==> config.mk <==
export PLATFORM = asap7
export DESIGN_NAME = serial_subtractor_16bit
export DESIGN_NICKNAME = d
export VERILOG_FILES = /design/src/rtl/serial_subtractor_16bit.sv
export SDC_FILE = /design/constraint.sdc
export NUM_CORES = 1
export LEC_CHECK = 0
export ABC_AREA = 1
export CAP_MARGIN = 0
export CORE_ASPECT_RATIO = 1.5
export CORE_MARGIN = 2
export CORE_UTILIZATION = 45
export CORNER = TC
export DETAILED_ROUTE_END_ITERATION = 8
export DONT_BUFFER_PORTS = 1
export GPL_ROUTABILITY_DRIVEN = 0
export PLACE_DENSITY = 0.7
export SLEW_MARGIN = 20
export SYNTH_ARGS = -nofsm -noshare
export SYNTH_HDL_FRONTEND = slang
export SYNTH_SLANG_ARGS = --single-unit
==> constraint.sdc <==
# times in ps, capacitances in fF
create_clock -name clk -period 377 [get_ports clk]
set_clock_uncertainty 20 [all_clocks]
set_input_delay 18.85 -clock clk [delete_from_list [all_inputs] [get_ports clk]]
set_output_delay 18.85 -clock clk [all_outputs]
set_load 2 [all_outputs]
==> src/rtl/serial_subtractor_16bit.sv <==
`default_nettype none
// ============================================================================
//  Module      : serial_subtractor_16bit
//  Description : Bit-serial 16-bit unsigned subtractor with borrow-in and
//                borrow-out. A single full-subtractor cell and a borrow flop
//                process one bit per clock, LSB first, under a
//                start/busy/done handshake (IDLE -> SHIFT x16 -> DONE).
//                d = (a - b - bin) mod 2^16, bout = (a < b + bin).
//                Optional feature macro: SUB_OVERFLOW_EN adds the ovf output,
//                the two's-complement overflow flag of the subtraction.
//  Revision    : 1.0 - initial release
// ============================================================================
module serial_subtractor_16bit (
    input  logic        clk,
    input  logic        rst_n,
    input  logic        start,
    input  logic [15:0] a,
    input  logic [15:0] b,
    input  logic        bin,
    output logic [15:0] d,
    output logic        bout,
    output logic        busy,
    output logic        done
`ifdef SUB_OVERFLOW_EN
    ,
    output logic        ovf
`endif
);

    typedef enum logic [1:0] {
        IDLE  = 2'd0,
        SHIFT = 2'd1,
        DONE  = 2'd2
    } state_t;

    state_t      r_state;
    logic [15:0] r_a;       // minuend, shifted right one bit per step
    logic [15:0] r_b;       // subtrahend, shifted right one bit per step
    logic [14:0] r_res;     // difference bits 0..14 collected from the MSB side
    logic        r_br;      // running borrow between bit positions
    logic [3:0]  r_cnt;     // index of the bit processed on the next edge

    // Full-subtractor cell operating on the current LSB of each operand
    logic w_a_i;
    logic w_b_i;
    logic w_x;
    logic w_diff;
    logic w_br_next;

    assign w_a_i     = r_a[0];
    assign w_b_i     = r_b[0];
    assign w_x       = w_a_i ^ w_b_i;
    assign w_diff    = w_x ^ r_br;
    assign w_br_next = (~w_a_i & w_b_i) | (~w_x & r_br);

    // Control FSM, serial datapath and registered outputs
    always_ff @(posedge clk or negedge rst_n) begin
        if (!rst_n) begin
            r_state <= IDLE;
            r_a     <= 16'd0;
            r_b     <= 16'd0;
            r_res   <= 15'd0;
            r_br    <= 1'b0;
            r_cnt   <= 4'd0;
            d       <= 16'd0;
            bout    <= 1'b0;
            busy    <= 1'b0;
            done    <= 1'b0;
`ifdef SUB_OVERFLOW_EN
            ovf     <= 1'b0;
`endif
        end else begin
            case (r_state)
                IDLE: begin
                    done <= 1'b0;
                    if (start) begin
                        r_a     <= a;
                        r_b     <= b;
                        r_br    <= bin;
                        r_res   <= 15'd0;
                        r_cnt   <= 4'd0;
                        busy    <= 1'b1;
                        r_state <= SHIFT;
                    end
                end
                SHIFT: begin
                    r_a   <= {1'b0, r_a[15:1]};
                    r_b   <= {1'b0, r_b[15:1]};
                    r_br  <= w_br_next;
                    r_res <= {w_diff, r_res[14:1]};
                    r_cnt <= r_cnt + 4'd1;
                    if (r_cnt == 4'd15) begin
                        // Bit 15 completes the word: publish the result
                        d       <= {w_diff, r_res};
                        bout    <= w_br_next;
`ifdef SUB_OVERFLOW_EN
                        // Operand sign bits are the current LSBs here
                        ovf     <= (w_a_i != w_b_i) & (w_diff != w_a_i);
`endif
                        busy    <= 1'b0;
                        done    <= 1'b1;
                        r_state <= DONE;
                    end
                end
                DONE: begin
                    // start is deliberately not sampled in this state
                    done    <= 1'b0;
                    r_state <= IDLE;
                end
                default: begin
                    busy    <= 1'b0;
                    done    <= 1'b0;
                    r_state <= IDLE;
                end
            endcase
        end
    end

endmodule
`default_nettype wire

-- After elaboration in Yosys (flattened, before gate mapping)
Cells that the tools add are included.
- bits in registers: 73
- bits of input ports: 36
- word-level logic and storage cells: 48
- add/subtract/negate cells: 1
- equality and inequality tests: 5
- mux-type cells: 18
- bitwise operators: 8
- reduce and logical (&&, ||, !) cells: 6
- operators by type and width (kind ; number):
    $pmux W16 S2 ; 2
    $mux W16 ; 2
    $pmux W15 S2 ; 1
    $mux W15 ; 1
    $pmux W4 S2 ; 1
    $reduce_and A2 Y1 ; 3
    $mux W1 ; 5
    $add A4 B1 Y4 const B ; 1
    $eq A4 B4 Y1 const B ; 1
    $mux W2 ; 2
    $mux W4 ; 1
    $ne A2 B2 Y1 const B ; 2
    $pmux W2 S2 ; 1
    $not A1 Y1 ; 3
    $pmux W1 S3 ; 1
    $reduce_and A3 Y1 ; 1
    $and A1 B1 Y1 ; 2
    $eq A2 B1 Y1 const B ; 1
    $eq A2 B2 Y1 const B ; 1
    $logic_not A2 Y1 ; 1
    $pmux W1 S2 ; 1
    $reduce_bool A2 Y1 ; 1
    $xor A1 B1 Y1 ; 2
    $or A1 B1 Y1 ; 1

-- Logic depth before layout (Yosys ltp)
Gate-level depths: netlist (run 1).
- depth after elaboration: 5
- depth in mapped cells: 6
- gate-level depth less buffers: 5

-- Worst setup path before layout (run 1)
Ideal clock, no wire load.
- path kind: reg2reg
- start point: register r_cnt[0]
- end point: register d[10]
- setup time: 28.3 ps
- arrival time: 212.2 ps
- required time: 328.7 ps
- path slack: 116.5 ps
- stages on the path, launching flop included: 6
- cell sequence: DFFASRHQNx1 > NOR2x1 > NAND2x2 > BUFx3 > OAI21x1 > OAI21x1
- cells in the longest elaborated chain, start to end: 2
- ends and longest elaborated chain (item ; RTL line ; RTL):
    start, declared ; 41 ; logic [3:0] r_cnt;
    start signal, assigned ; 91 ; r_cnt <= r_cnt + 4'd1;
    $eq A4 B4 Y1 ; 92 ; if (r_cnt == 4'd15) begin
    $reduce_and A2 Y1 (no source line) ; n/a ;
    end signal, assigned ; 94 ; d <= {w_diff, r_res};
    end, declared ; 20 ; output logic [15:0] d,
No other way between the ends.
A chain may end at the register's enable or synchronous reset.

-- Worst setup path in the final report (run 1)
- start point: register r_state[0]
- end point: register r_a[3]
- cells in the longest elaborated chain, start to end: 3
- ends and longest elaborated chain (item ; RTL line ; RTL):
    start, declared ; 36 ; state_t r_state;
    start signal, assigned ; 59 ; r_state <= IDLE;
    start signal, assigned ; 83 ; r_state <= SHIFT;
    start signal, assigned ; 102 ; r_state <= DONE;
    $eq A2 B1 Y1 or $logic_not A2 Y1 (tied branches) ; 73 ; case (r_state)
    $reduce_bool A2 Y1 (no source line) or $ne A2 B2 Y1 (tied branches) ; n/a ;
    $reduce_and A2 Y1 (no source line) ; n/a ;
    end signal, assigned ; 87 ; r_a <= {1'b0, r_a[15:1]};
    end, declared ; 37 ; logic [15:0] r_a;
Parallel ways exist; a longest one is shown, timed or not.

==> flow_summary.toml, run 1 <==
[synthesis]
yosys_warnings = 1
yosysTopAreaCell = "DFFASRHQNx1"
synth_common_cells = "DFFASRHQNx1, OAI21x1, INVx1"
ys_top_cells_by_area = "DFFASRHQNx1, OAI21x1, AOI21x1"
yosysMostFrequentCell = "DFFASRHQNx1"
ys_types = 22
synth-main-ff-cell = "DFFASRHQNx1"
yosys.area.top_type_share = 0.516
ys_ff_latch = 73
async_flop_share = 1.00
synth.cell_area_sq_um = 53.7
avgSynthCellArea_sq_um = 0.159
postSynthCellCount = 337
ys_seq_area_frac = 0.516

[floorplanning]
die_w_microns = 12.9
die_y_microns = 17.4
ioPinCount = 55
initial_core_util = 0.467
coreArea_sq_um = 115
die_area_sq_um = 224
core.rowCount = 48

[global_routing]
top_usage_layer = "M3"
grt_pass1_vias = 3626
gr-usage-m4 = 0.0257
overflow = 0
grt_pass1_wl_microns = 1670
grt_max_degree = 74
grtUsageTotal = 0.0562
m2_usage = 0.108
grt_use_m3 = 0.117

[timing]
tns_ps = 0
rsz0062_at_grt = "no"
fin_crit_sh = 0.830
slew_headroom = 0.546
worst_pin_slew_ps = 145
max_freq_mhz = 3200
fin_hold_ws_ps = 3.93
period_minus_slack_ps = 313
hold_viol_final = 0
slew_violations = 0
setup_viol = 0

[detailed_routing]
drt_pre_antenna_iters = 4
vias_per_cell = 5.74
via_count = 3727
drtAntennaViolNets = 0
drt_iter0_markers = 139
routed_wl_microns = 1020
wl_per_cell_microns = 1.57
drc = 0

[cts]
cts_tree = "done"
clkSinkCount = 73
holdBufCountCts = 102
cts_setup_buffers = 0
clock_path_buffers = 2
clockRootBuffer = "BUFx4"
clkLatencyLatePin_ps = 63
numCtsBuffers = 9
htree_levels = 3
clkTransAtPathRegs_ps = 23

[layout]
final_cells = 649
fill_cells = 577
diodes = 0
drive_gt1_frac = 0.354
area_growth_pct = 32.7
num-nets-final = 586
design_area_sq_um = 71.2

[worst_setup_path]
critPathArrivalTime_ps = 339
startpoint = "r_state[0]"
regToRegStartpoint = "r_state[0]"
rr_endpoint = "r_a[3]"
cp-start-kind = "register"
crit_required_ps = 403
crit_fanout = 35
r2r_cells = 7
crit_path_end_kind = "register"
r2r_setup_slack_ps = 64
worstSetupPathType = "reg2reg"

[status]
status = "completed"

[placed_design]
dpl.cell_count = 493
port_buffers = 0
place_hpwl_microns = 643
placed_cell_area_sq_um = 58.7

[worst_hold_path]
hp-class = "in2async"

[run]
maxCapViolCount = 0

[power]
peakVddDrop_uv = 5230
p_leak_nw = 46.1
power_density_nw_per_um2 = 17700
total_power_mw = 1.26
[cells by family (layout without fill, tap and decap cells)]
logic type	count (synthesis)	count (layout)	synth area share
AND/OR/NAND/NOR	92	92	0.156
XOR/XNOR	1	1	0.00299
adder cells (fa/ha/maj)	1	1	0.00380
other	1	73	0.000815
buffers and inverters	58	202	0.0663
AO/OA/AOI/OAI	111	111	0.254
flip-flops	73	73	0.516
[cell usage in the layout (no fill, tap or decap), types with 3 or more instances in the layout]
cell type / instances
OAI22x1: 17
AOI21x1: 25
AND2x2: 24
AOI22x1: 8
OR3x1: 13
BUFx8: 3
DFFASRHQNx1: 73
NOR2x1: 28
BUFx3: 5
INVx1: 36
NAND2x1: 24
TIEHIx1: 73
BUFx4: 9
OAI21x1: 59
BUFx10: 5
BUFx2: 140
[how the worst max path moves through the flow]
stage | to | slack, ps
after floorplan | d[10] | 116
after global placement | r_cnt[3] | 99
final | r_a[3] | 64
after global routing | r_b[7] | 58
after CTS | r_a[1] | 76
after detailed placement | r_cnt[3] | 95
[per-layer routing]
| layer | up-vias | wire length, microns |
|---|---|---|
| M1 | 1452 | - |
| M2 | 2064 | 332 |
| M3 | 170 | 549 |
| M4 | 41 | 96 |
| M5 | 0 | 42 |
| M6 | 0 | 0 |
| M7 | - | 0 |
[state kept, by name, summed over array words and instances (netlist names)]
| name | count |
|---|---|
| bout | 1 |
| done | 1 |
| r_res | 15 |
| busy | 1 |
| r_a | 16 |
| r_state | 2 |
| r_b | 16 |
| d | 16 |
| r_cnt | 4 |
| r_br | 1 |
[power breakdown]
group	switching [mW]	internal [mW]	leakage, nW
Sequential	0.0826	0.384	12.4
Combinational	0.342	0.274	31.1
Clock	0.0766	0.0984	2.61
[area by class of cell]
class | count | area [sq um] | share of cell area
well taps | 96 | 2.80 | 0.0393
tie cells | 73 | 3.19 | 0.0449
multi-input cells | 205 | 22.4 | 0.314
inverters | 38 | 1.74 | 0.0244
flip-flops and latches | 73 | 27.7 | 0.389
repair buffers | 149 | 11.4 | 0.160
clock buffers | 15 | 1.98 | 0.0279
[through the flow]
step | util | setup WS, ps
after floorplan | - | 116
after global placement | 0.512 | 98.6
after detailed placement | 0.512 | 95.1
after CTS | 0.595 | 75.7
after global routing | 0.620 | 57.6
final | 0.620 | 64.0
[critical path, cell delays in order (launching register included)]
cell and delay [ps]:
DFFASRHQNx1 71, INVx3 22, NAND2x2 41, BUFx10 49, OAI21x1 18, BUFx2 24
AOI22x1 14, BUFx2 23
Power figures use the tool's default switching activity.
==> run 2: changes to the inputs <==
--- a/config.mk
+++ b/config.mk
@@ -14,7 +14,7 @@
 export DETAILED_ROUTE_END_ITERATION = 8
 export DONT_BUFFER_PORTS = 1
 export GPL_ROUTABILITY_DRIVEN = 0
-export PLACE_DENSITY = 0.7
+export PLACE_DENSITY = 0.72
 export SLEW_MARGIN = 20
 export SYNTH_ARGS = -nofsm -noshare
 export SYNTH_HDL_FRONTEND = slang
==> constraint.sdc (replaced) <==
# times in ps, capacitances in fF
create_clock -name clk -period 254 [get_ports clk]
set_clock_uncertainty 20 [all_clocks]
set_input_delay 12.7 -clock clk [delete_from_list [all_inputs] [get_ports clk]]
set_output_delay 12.7 -clock clk [all_outputs]
set_load 2 [all_outputs]
==> run 2 against run 1 <==
The run now ends with negative setup slack unresolved. Maximum frequency rose by 15%. Cell count rose by 6.8%. Setup slack got worse by 81 ps. Register-to-register slack got worse by 81 ps. Sequential share of layout area fell by 2.1 points. Flip-flop and latch count did not move. Total power rose by 41%. Global-route usage rose by 0.068 points. Count of clock-buffer cells in the layout fell by 6. Clock power rose by 23%. Non-clock buffer count rose by 43. Utilization rose by 3.5 points. Critical path type unchanged.
==> flow_summary.toml, run 2 (same netlist as run 1, synthesis figures left out) <==
[worst_setup_path]
crit_slowest_cell = "DFFASRHQNx1"
crit_path_end_kind = "register"
cp-start-kind = "register"
crit_fanout = 43
r2r_setup_slack_ps = -17
critPathArrivalTime_ps = 296
critical_path.cell_chain = "INVx3 > OAI21x1 > BUFx10 > AND2x4 > AOI21x1"
crit_required_ps = 280
r2r_cells = 5
slowest_delay_ps = 76
worstSetupPathType = "reg2reg"
startpoint = "r_state[0]"
rr_endpoint = "r_b[0]"
regToRegStartpoint = "r_state[0]"

[global_routing]
overflow = 0
grt_pass1_vias = 3617
grt_pass1_wl_microns = 1680
grt_max_degree = 74
grtUsageTotal = 0.0569

[cts]
clkLatencyLatePin_ps = 64
clkTransAtPathRegs_ps = 26
clockRootBuffer = "BUFx4"
cts_tree = "done"
clock_path_buffers = 2
numCtsBuffers = 9
clkSinkCount = 73
htree_levels = 3

[timing]
setup_ws_ps = -17.0
period_minus_slack_ps = 271
setup_viol = 17
slew_violations = 0
fin_crit_sh = 1.07
worst_pin_slew_ps = 106
rsz0062_at_grt = "yes"
tns_ps = -190
max_freq_mhz = 3690
hold_viol_final = 0
fin_hold_ws_ps = 0.918
slew_headroom = 0.667

[detailed_routing]
drt_pre_antenna_iters = 4
drt_iter0_markers = 118
wl_per_cell_microns = 1.63
m4_length_microns = 105
routed_wl_microns = 1130
wl_m2_microns = 358
via_count = 4005
route.m3.wl_microns = 607
vias_per_cell = 5.78
drtAntennaViolNets = 0
drc = 0

[layout]
num-nets-final = 629
diodes = 0
drive_gt1_frac = 0.404
reg_top3 = "d (16), r_a (16), r_b (16)"
mostFrequentLayoutCells = "BUFx2, DFFASRHQNx1, TIEHIx1"
final_common_cell = "BUFx2"
fill_cells = 541
final_cells = 693
area_growth_pct = 40.1
final_core_util = 0.655

[worst_hold_path]
hold-path-endpoint = "r_b[0]"
hp-class = "in2reg"
hold_path_depth = 6
min-delay-start = "b[0]"

[floorplanning]
initial_core_util = 0.467
ioPinCount = 55
coreArea_sq_um = 115
die_w_microns = 12.9
die_y_microns = 17.4
die_area_sq_um = 224
core.rowCount = 48

[power]
peakVddDrop_uv = 6650
power_density_nw_per_um2 = 23600
p_leak_nw = 51.3

[status]
status = "finished with violations"
violations = "negative setup slack"

[placed_design]
place_hpwl_microns = 673
port_buffers = 0
dpl.cell_count = 502

[run]
maxCapViolCount = 0
[run 2: worst max-delay path by stage]
stage           endpoint  slack [ps]
2_1_floorplan  r_res[10]        -0.1
5_1_grt           r_b[0]         -10
6_report          r_b[0]         -17
3_3_place_gp      r_b[6]           1
4_1_cts             d[6]         0.8
3_5_place_dp      r_b[1]          -3
[run 2: stage by stage]
stage          cell area [sq um]  worst slack (ps)  power, mW
2_1_floorplan               56.9            -0.125       1.37
3_3_place_gp                59.7              1.22       1.44
3_5_place_dp                59.7             -3.49       1.45
4_1_cts                     69.4             0.751       1.73
5_1_grt                     75.2             -10.4       1.84
6_report                    75.2             -17.0       1.77
[run 2: repair_timing]
action,4_1_cts,5_1_grt
setup endpoints to repair,17,41
hold buffers,107,64
setup buffers,1,3
endpoints found under the hold margin,127,33
pin swaps,0,1
[run 2: report_power, final]
group          switching [mW]  internal (mW)
Combinational           0.499          0.362
Clock                   0.136         0.0792
Sequential              0.125          0.568
Total                   0.760           1.01
[run 2: area by class of cell]
class	count	area [sq um]	area share
tie cells	73	3.19	0.0425
multi-input cells	205	23.0	0.306
flip-flops and latches	73	27.7	0.368
clock buffers	9	0.919	0.0122
well taps	96	2.80	0.0372
clock inverters	7	0.671	0.00892
repair buffers	192	15.2	0.202
inverters	38	1.74	0.0231
[run 2: worst max-delay path, delay by kind of cell, from the launching register on]
family | cells | cell delay (ps)
compound gates | 2 | 29
simple gates | 1 | 40
buf+inv | 2 | 58
flops | 1 | 76
[run 2: layer usage]
layer  vias up  part of all wire  GRT usage
M7           -                 0          0
M1        1539                 -          -
M6           0                 0          0
M2        2224              0.32      0.112
M4          45             0.093     0.0232
M3         197              0.54      0.121
M5           0             0.049     0.0215
==> run 3: changes to the inputs <==
--- a/config.mk
+++ b/config.mk
@@ -5,7 +5,7 @@
 export SDC_FILE = /design/constraint.sdc
 export NUM_CORES = 1
 export LEC_CHECK = 0
-export ABC_AREA = 1
+export ABC_AREA = 0
 export CAP_MARGIN = 0
 export CORE_ASPECT_RATIO = 1.5
 export CORE_MARGIN = 2
==> run 3 against run 2 <==
The run now ends clean. Critical path type unchanged. Synthesized cell count down 3.3%. Flip-flop and latch count stayed put. Design area is 6.7% lower. Register-to-register slack improved by 20 ps. Setup slack better by 20 ps. Cell count shrank 7.5%. First-iteration DRC count rose by 41%. Worst hold slack better by 0.26 ps. Die area is 2.9% lower. Non-clock buffer count fell by 35. Largest cell class unchanged.
==> flow_summary.toml, run 3 <==
[cts]
clkTransAtPathRegs_ps = 23
clkLatencyLatePin_ps = 62
cts_tree = "done"
numCtsBuffers = 9
clkSinkCount = 73
clock_path_buffers = 2
htree_levels = 3
clockRootBuffer = "BUFx4"

[worst_setup_path]
critPathBufInv = 1
critical_path.cell_chain = "OR4x1 > OR3x1 > BUFx6f > AND2x2 > AOI21x1"
critPathTopFamily = "simple AND/OR/NAND/NOR gates"
worstSetupPathType = "reg2reg"
crit_slowest_cell = "DFFASRHQNx1"
crit_required_ps = 277
critPathArrivalTime_ps = 274
cp-start-kind = "register"
slowest_delay_ps = 65
crit_fanout = 16
crit_path_end_kind = "register"

[placed_design]
place_hpwl_microns = 690
dpl.cell_count = 491
port_buffers = 0

[layout]
area_growth_pct = 36.2
drive_gt1_frac = 0.428
fill_cells = 472
final_common_cell = "BUFx2"
num-nets-final = 579
final_cells = 641
reg_top3 = "d (16), r_a (16), r_b (16)"
diodes = 0
mostFrequentLayoutCells = "BUFx2, DFFASRHQNx1, TIEHIx1"

[detailed_routing]
drtAntennaViolNets = 0
drt_iter0_markers = 166
drt_pre_antenna_iters = 4
drc = 0
routed_wl_microns = 1120
wl_per_cell_microns = 1.75
vias_per_cell = 6.04
via_count = 3874

[power]
p_switching_uw = 647
pwr-share-comb = 0.465
p_sw_frac = 0.357
pwr-share-clk = 0.144
intPower_mw = 1.16
power_density_nw_per_um2 = 25800
peakVddDrop_uv = 7260
total_power_mw = 1.81
p_leak_nw = 46.9
seq_power_share = 0.391

[floorplanning]
core.rowCount = 47
initial_core_util = 0.470
die_area_sq_um = 218
die_y_microns = 17.1
die_w_microns = 12.7
ioPinCount = 55
coreArea_sq_um = 110

[synthesis]
synth-main-ff-cell = "DFFASRHQNx1"
ys_types = 22
avgSynthCellArea_sq_um = 0.158
ys_top_cells_by_area = "DFFASRHQNx1, AOI21x1, OA211x2"
ys_ff_latch = 73
yosys_warnings = 1
yosysMostFrequentCell = "DFFASRHQNx1"
synth.cell_area_sq_um = 51.5
synth_common_cells = "DFFASRHQNx1, INVx1, AOI21x1"
ys_seq_area_frac = 0.537
yosysTopAreaCell = "DFFASRHQNx1"
postSynthCellCount = 326
async_flop_share = 1.00
yosys.area.top_type_share = 0.537

[global_routing]
overflow = 0
grtUsageTotal = 0.0595
grt_pass1_wl_microns = 1720
grt_max_degree = 74
grt_pass1_vias = 3605

[timing]
period_minus_slack_ps = 251
worst_pin_slew_ps = 127
hold_viol_final = 0
slew_violations = 0
rsz0062_at_grt = "yes"
fin_crit_sh = 0.990
max_freq_mhz = 3980
slew_headroom = 0.604
fin_hold_ws_ps = 1.17
setup_viol = 0

[status]
status = "completed"

[run]
maxCapViolCount = 0

[worst_hold_path]
hp-class = "in2reg"
==> run 3: cell types whose count changed after synthesis, sizes merged, moves of 7 or more <==
cell   previous run  this run
OA211             0        31
NOR2             28         0
OR3              13        31
INV              38        58
AOI22             8         0
AND2             24        17
OAI21            59         3
AOI21            25        49
NAND2            26         3
==> run 3: tightest hold or removal path, cell delays in order <==
cell and delay [ps]:
BUFx2 15, BUFx2 17, INVx1 7, BUFx2 16, OA211x2 24, AOI21x1 8
==> run 3: repair_timing <==
item	4_1_cts	5_1_grt
hold endpoints to repair	113	21
hold buffers	103	28
gates cloned	0	0
pin swaps	0	2
setup buffers	0	3
endpoints found under the setup margin	3	25
==> run 3: stage by stage <==
| stage | TNS (ps) | cell area (sq um) | setup slack, ps | util |
|---|---|---|---|---|
| 5_1_grt | -27.7 | 70.2 | -3.79 | 0.640 |
| 3_5_place_dp | -0.581 | 57.9 | -0.581 | 0.528 |
| 6_report | 0 | 70.2 | 2.53 | 0.640 |
| 3_3_place_gp | 0 | 57.9 | 3.13 | 0.528 |
| 4_1_cts | 0 | 67.7 | 3.32 | 0.617 |
| 2_1_floorplan | -322 | 54.8 | -26.8 | - |
==> run 3: cell families (layout without fill, tap and decap cells) <==
group,Yosys count,in the layout,share of synthesized area
AO/OA/AOI/OAI,114,114,0.263
other,1,73,0.000849
flip-flops,73,73,0.537
adder cells (fa/ha/maj),1,1,0.00396
AND/OR/NAND/NOR,55,55,0.103
buffers and inverters,82,231,0.0920
==> run 3: area by class of cell <==
| type | instances | area [sq um] | share of cell area |
|---|---|---|---|
| inverters | 58 | 2.61 | 0.0372 |
| flip-flops and latches | 73 | 27.7 | 0.394 |
| tie cells | 73 | 3.19 | 0.0455 |
| repair buffers | 157 | 12.8 | 0.182 |
| clock buffers | 16 | 2.03 | 0.0289 |
| multi-input cells | 170 | 19.1 | 0.273 |
| well taps | 94 | 2.74 | 0.0391 |
==> run 3: layer usage <==
metal  vias up  track usage  wire length (microns)
M3         241        0.124                    598
M1        1457            -                      -
M4          39       0.0230                    117
M7           -            0                      0
M5           0       0.0244                     41
M2        2137        0.119                    367
M6           0            0                      0
==> run 3: final timing paths <==
check	endpoint	slack, ps	from	cells after the start
max reg2reg	d[3]	3	r_cnt[1]	5
max	d[3]	3	r_cnt[1]	5
min in group asynchronous	d[6]	17	rst_n	6
min	r_a[2]	1	a[2]	6
min reg2reg	r_res[13]	35	r_res[14]	1
max in group asynchronous	done	149	rst_n	6
==> run 3: power groups by stage <==
stage / Sequential (mW) / Combinational (mW) / Clock (mW)
2_1_floorplan: 0.700 / 0.694 / 0
3_3_place_gp: 0.713 / 0.769 / 0
3_5_place_dp: 0.716 / 0.781 / 0
4_1_cts: 0.707 / 0.822 / 0.262
5_1_grt: 0.718 / 0.886 / 0.272
6_report: 0.708 / 0.843 / 0.261
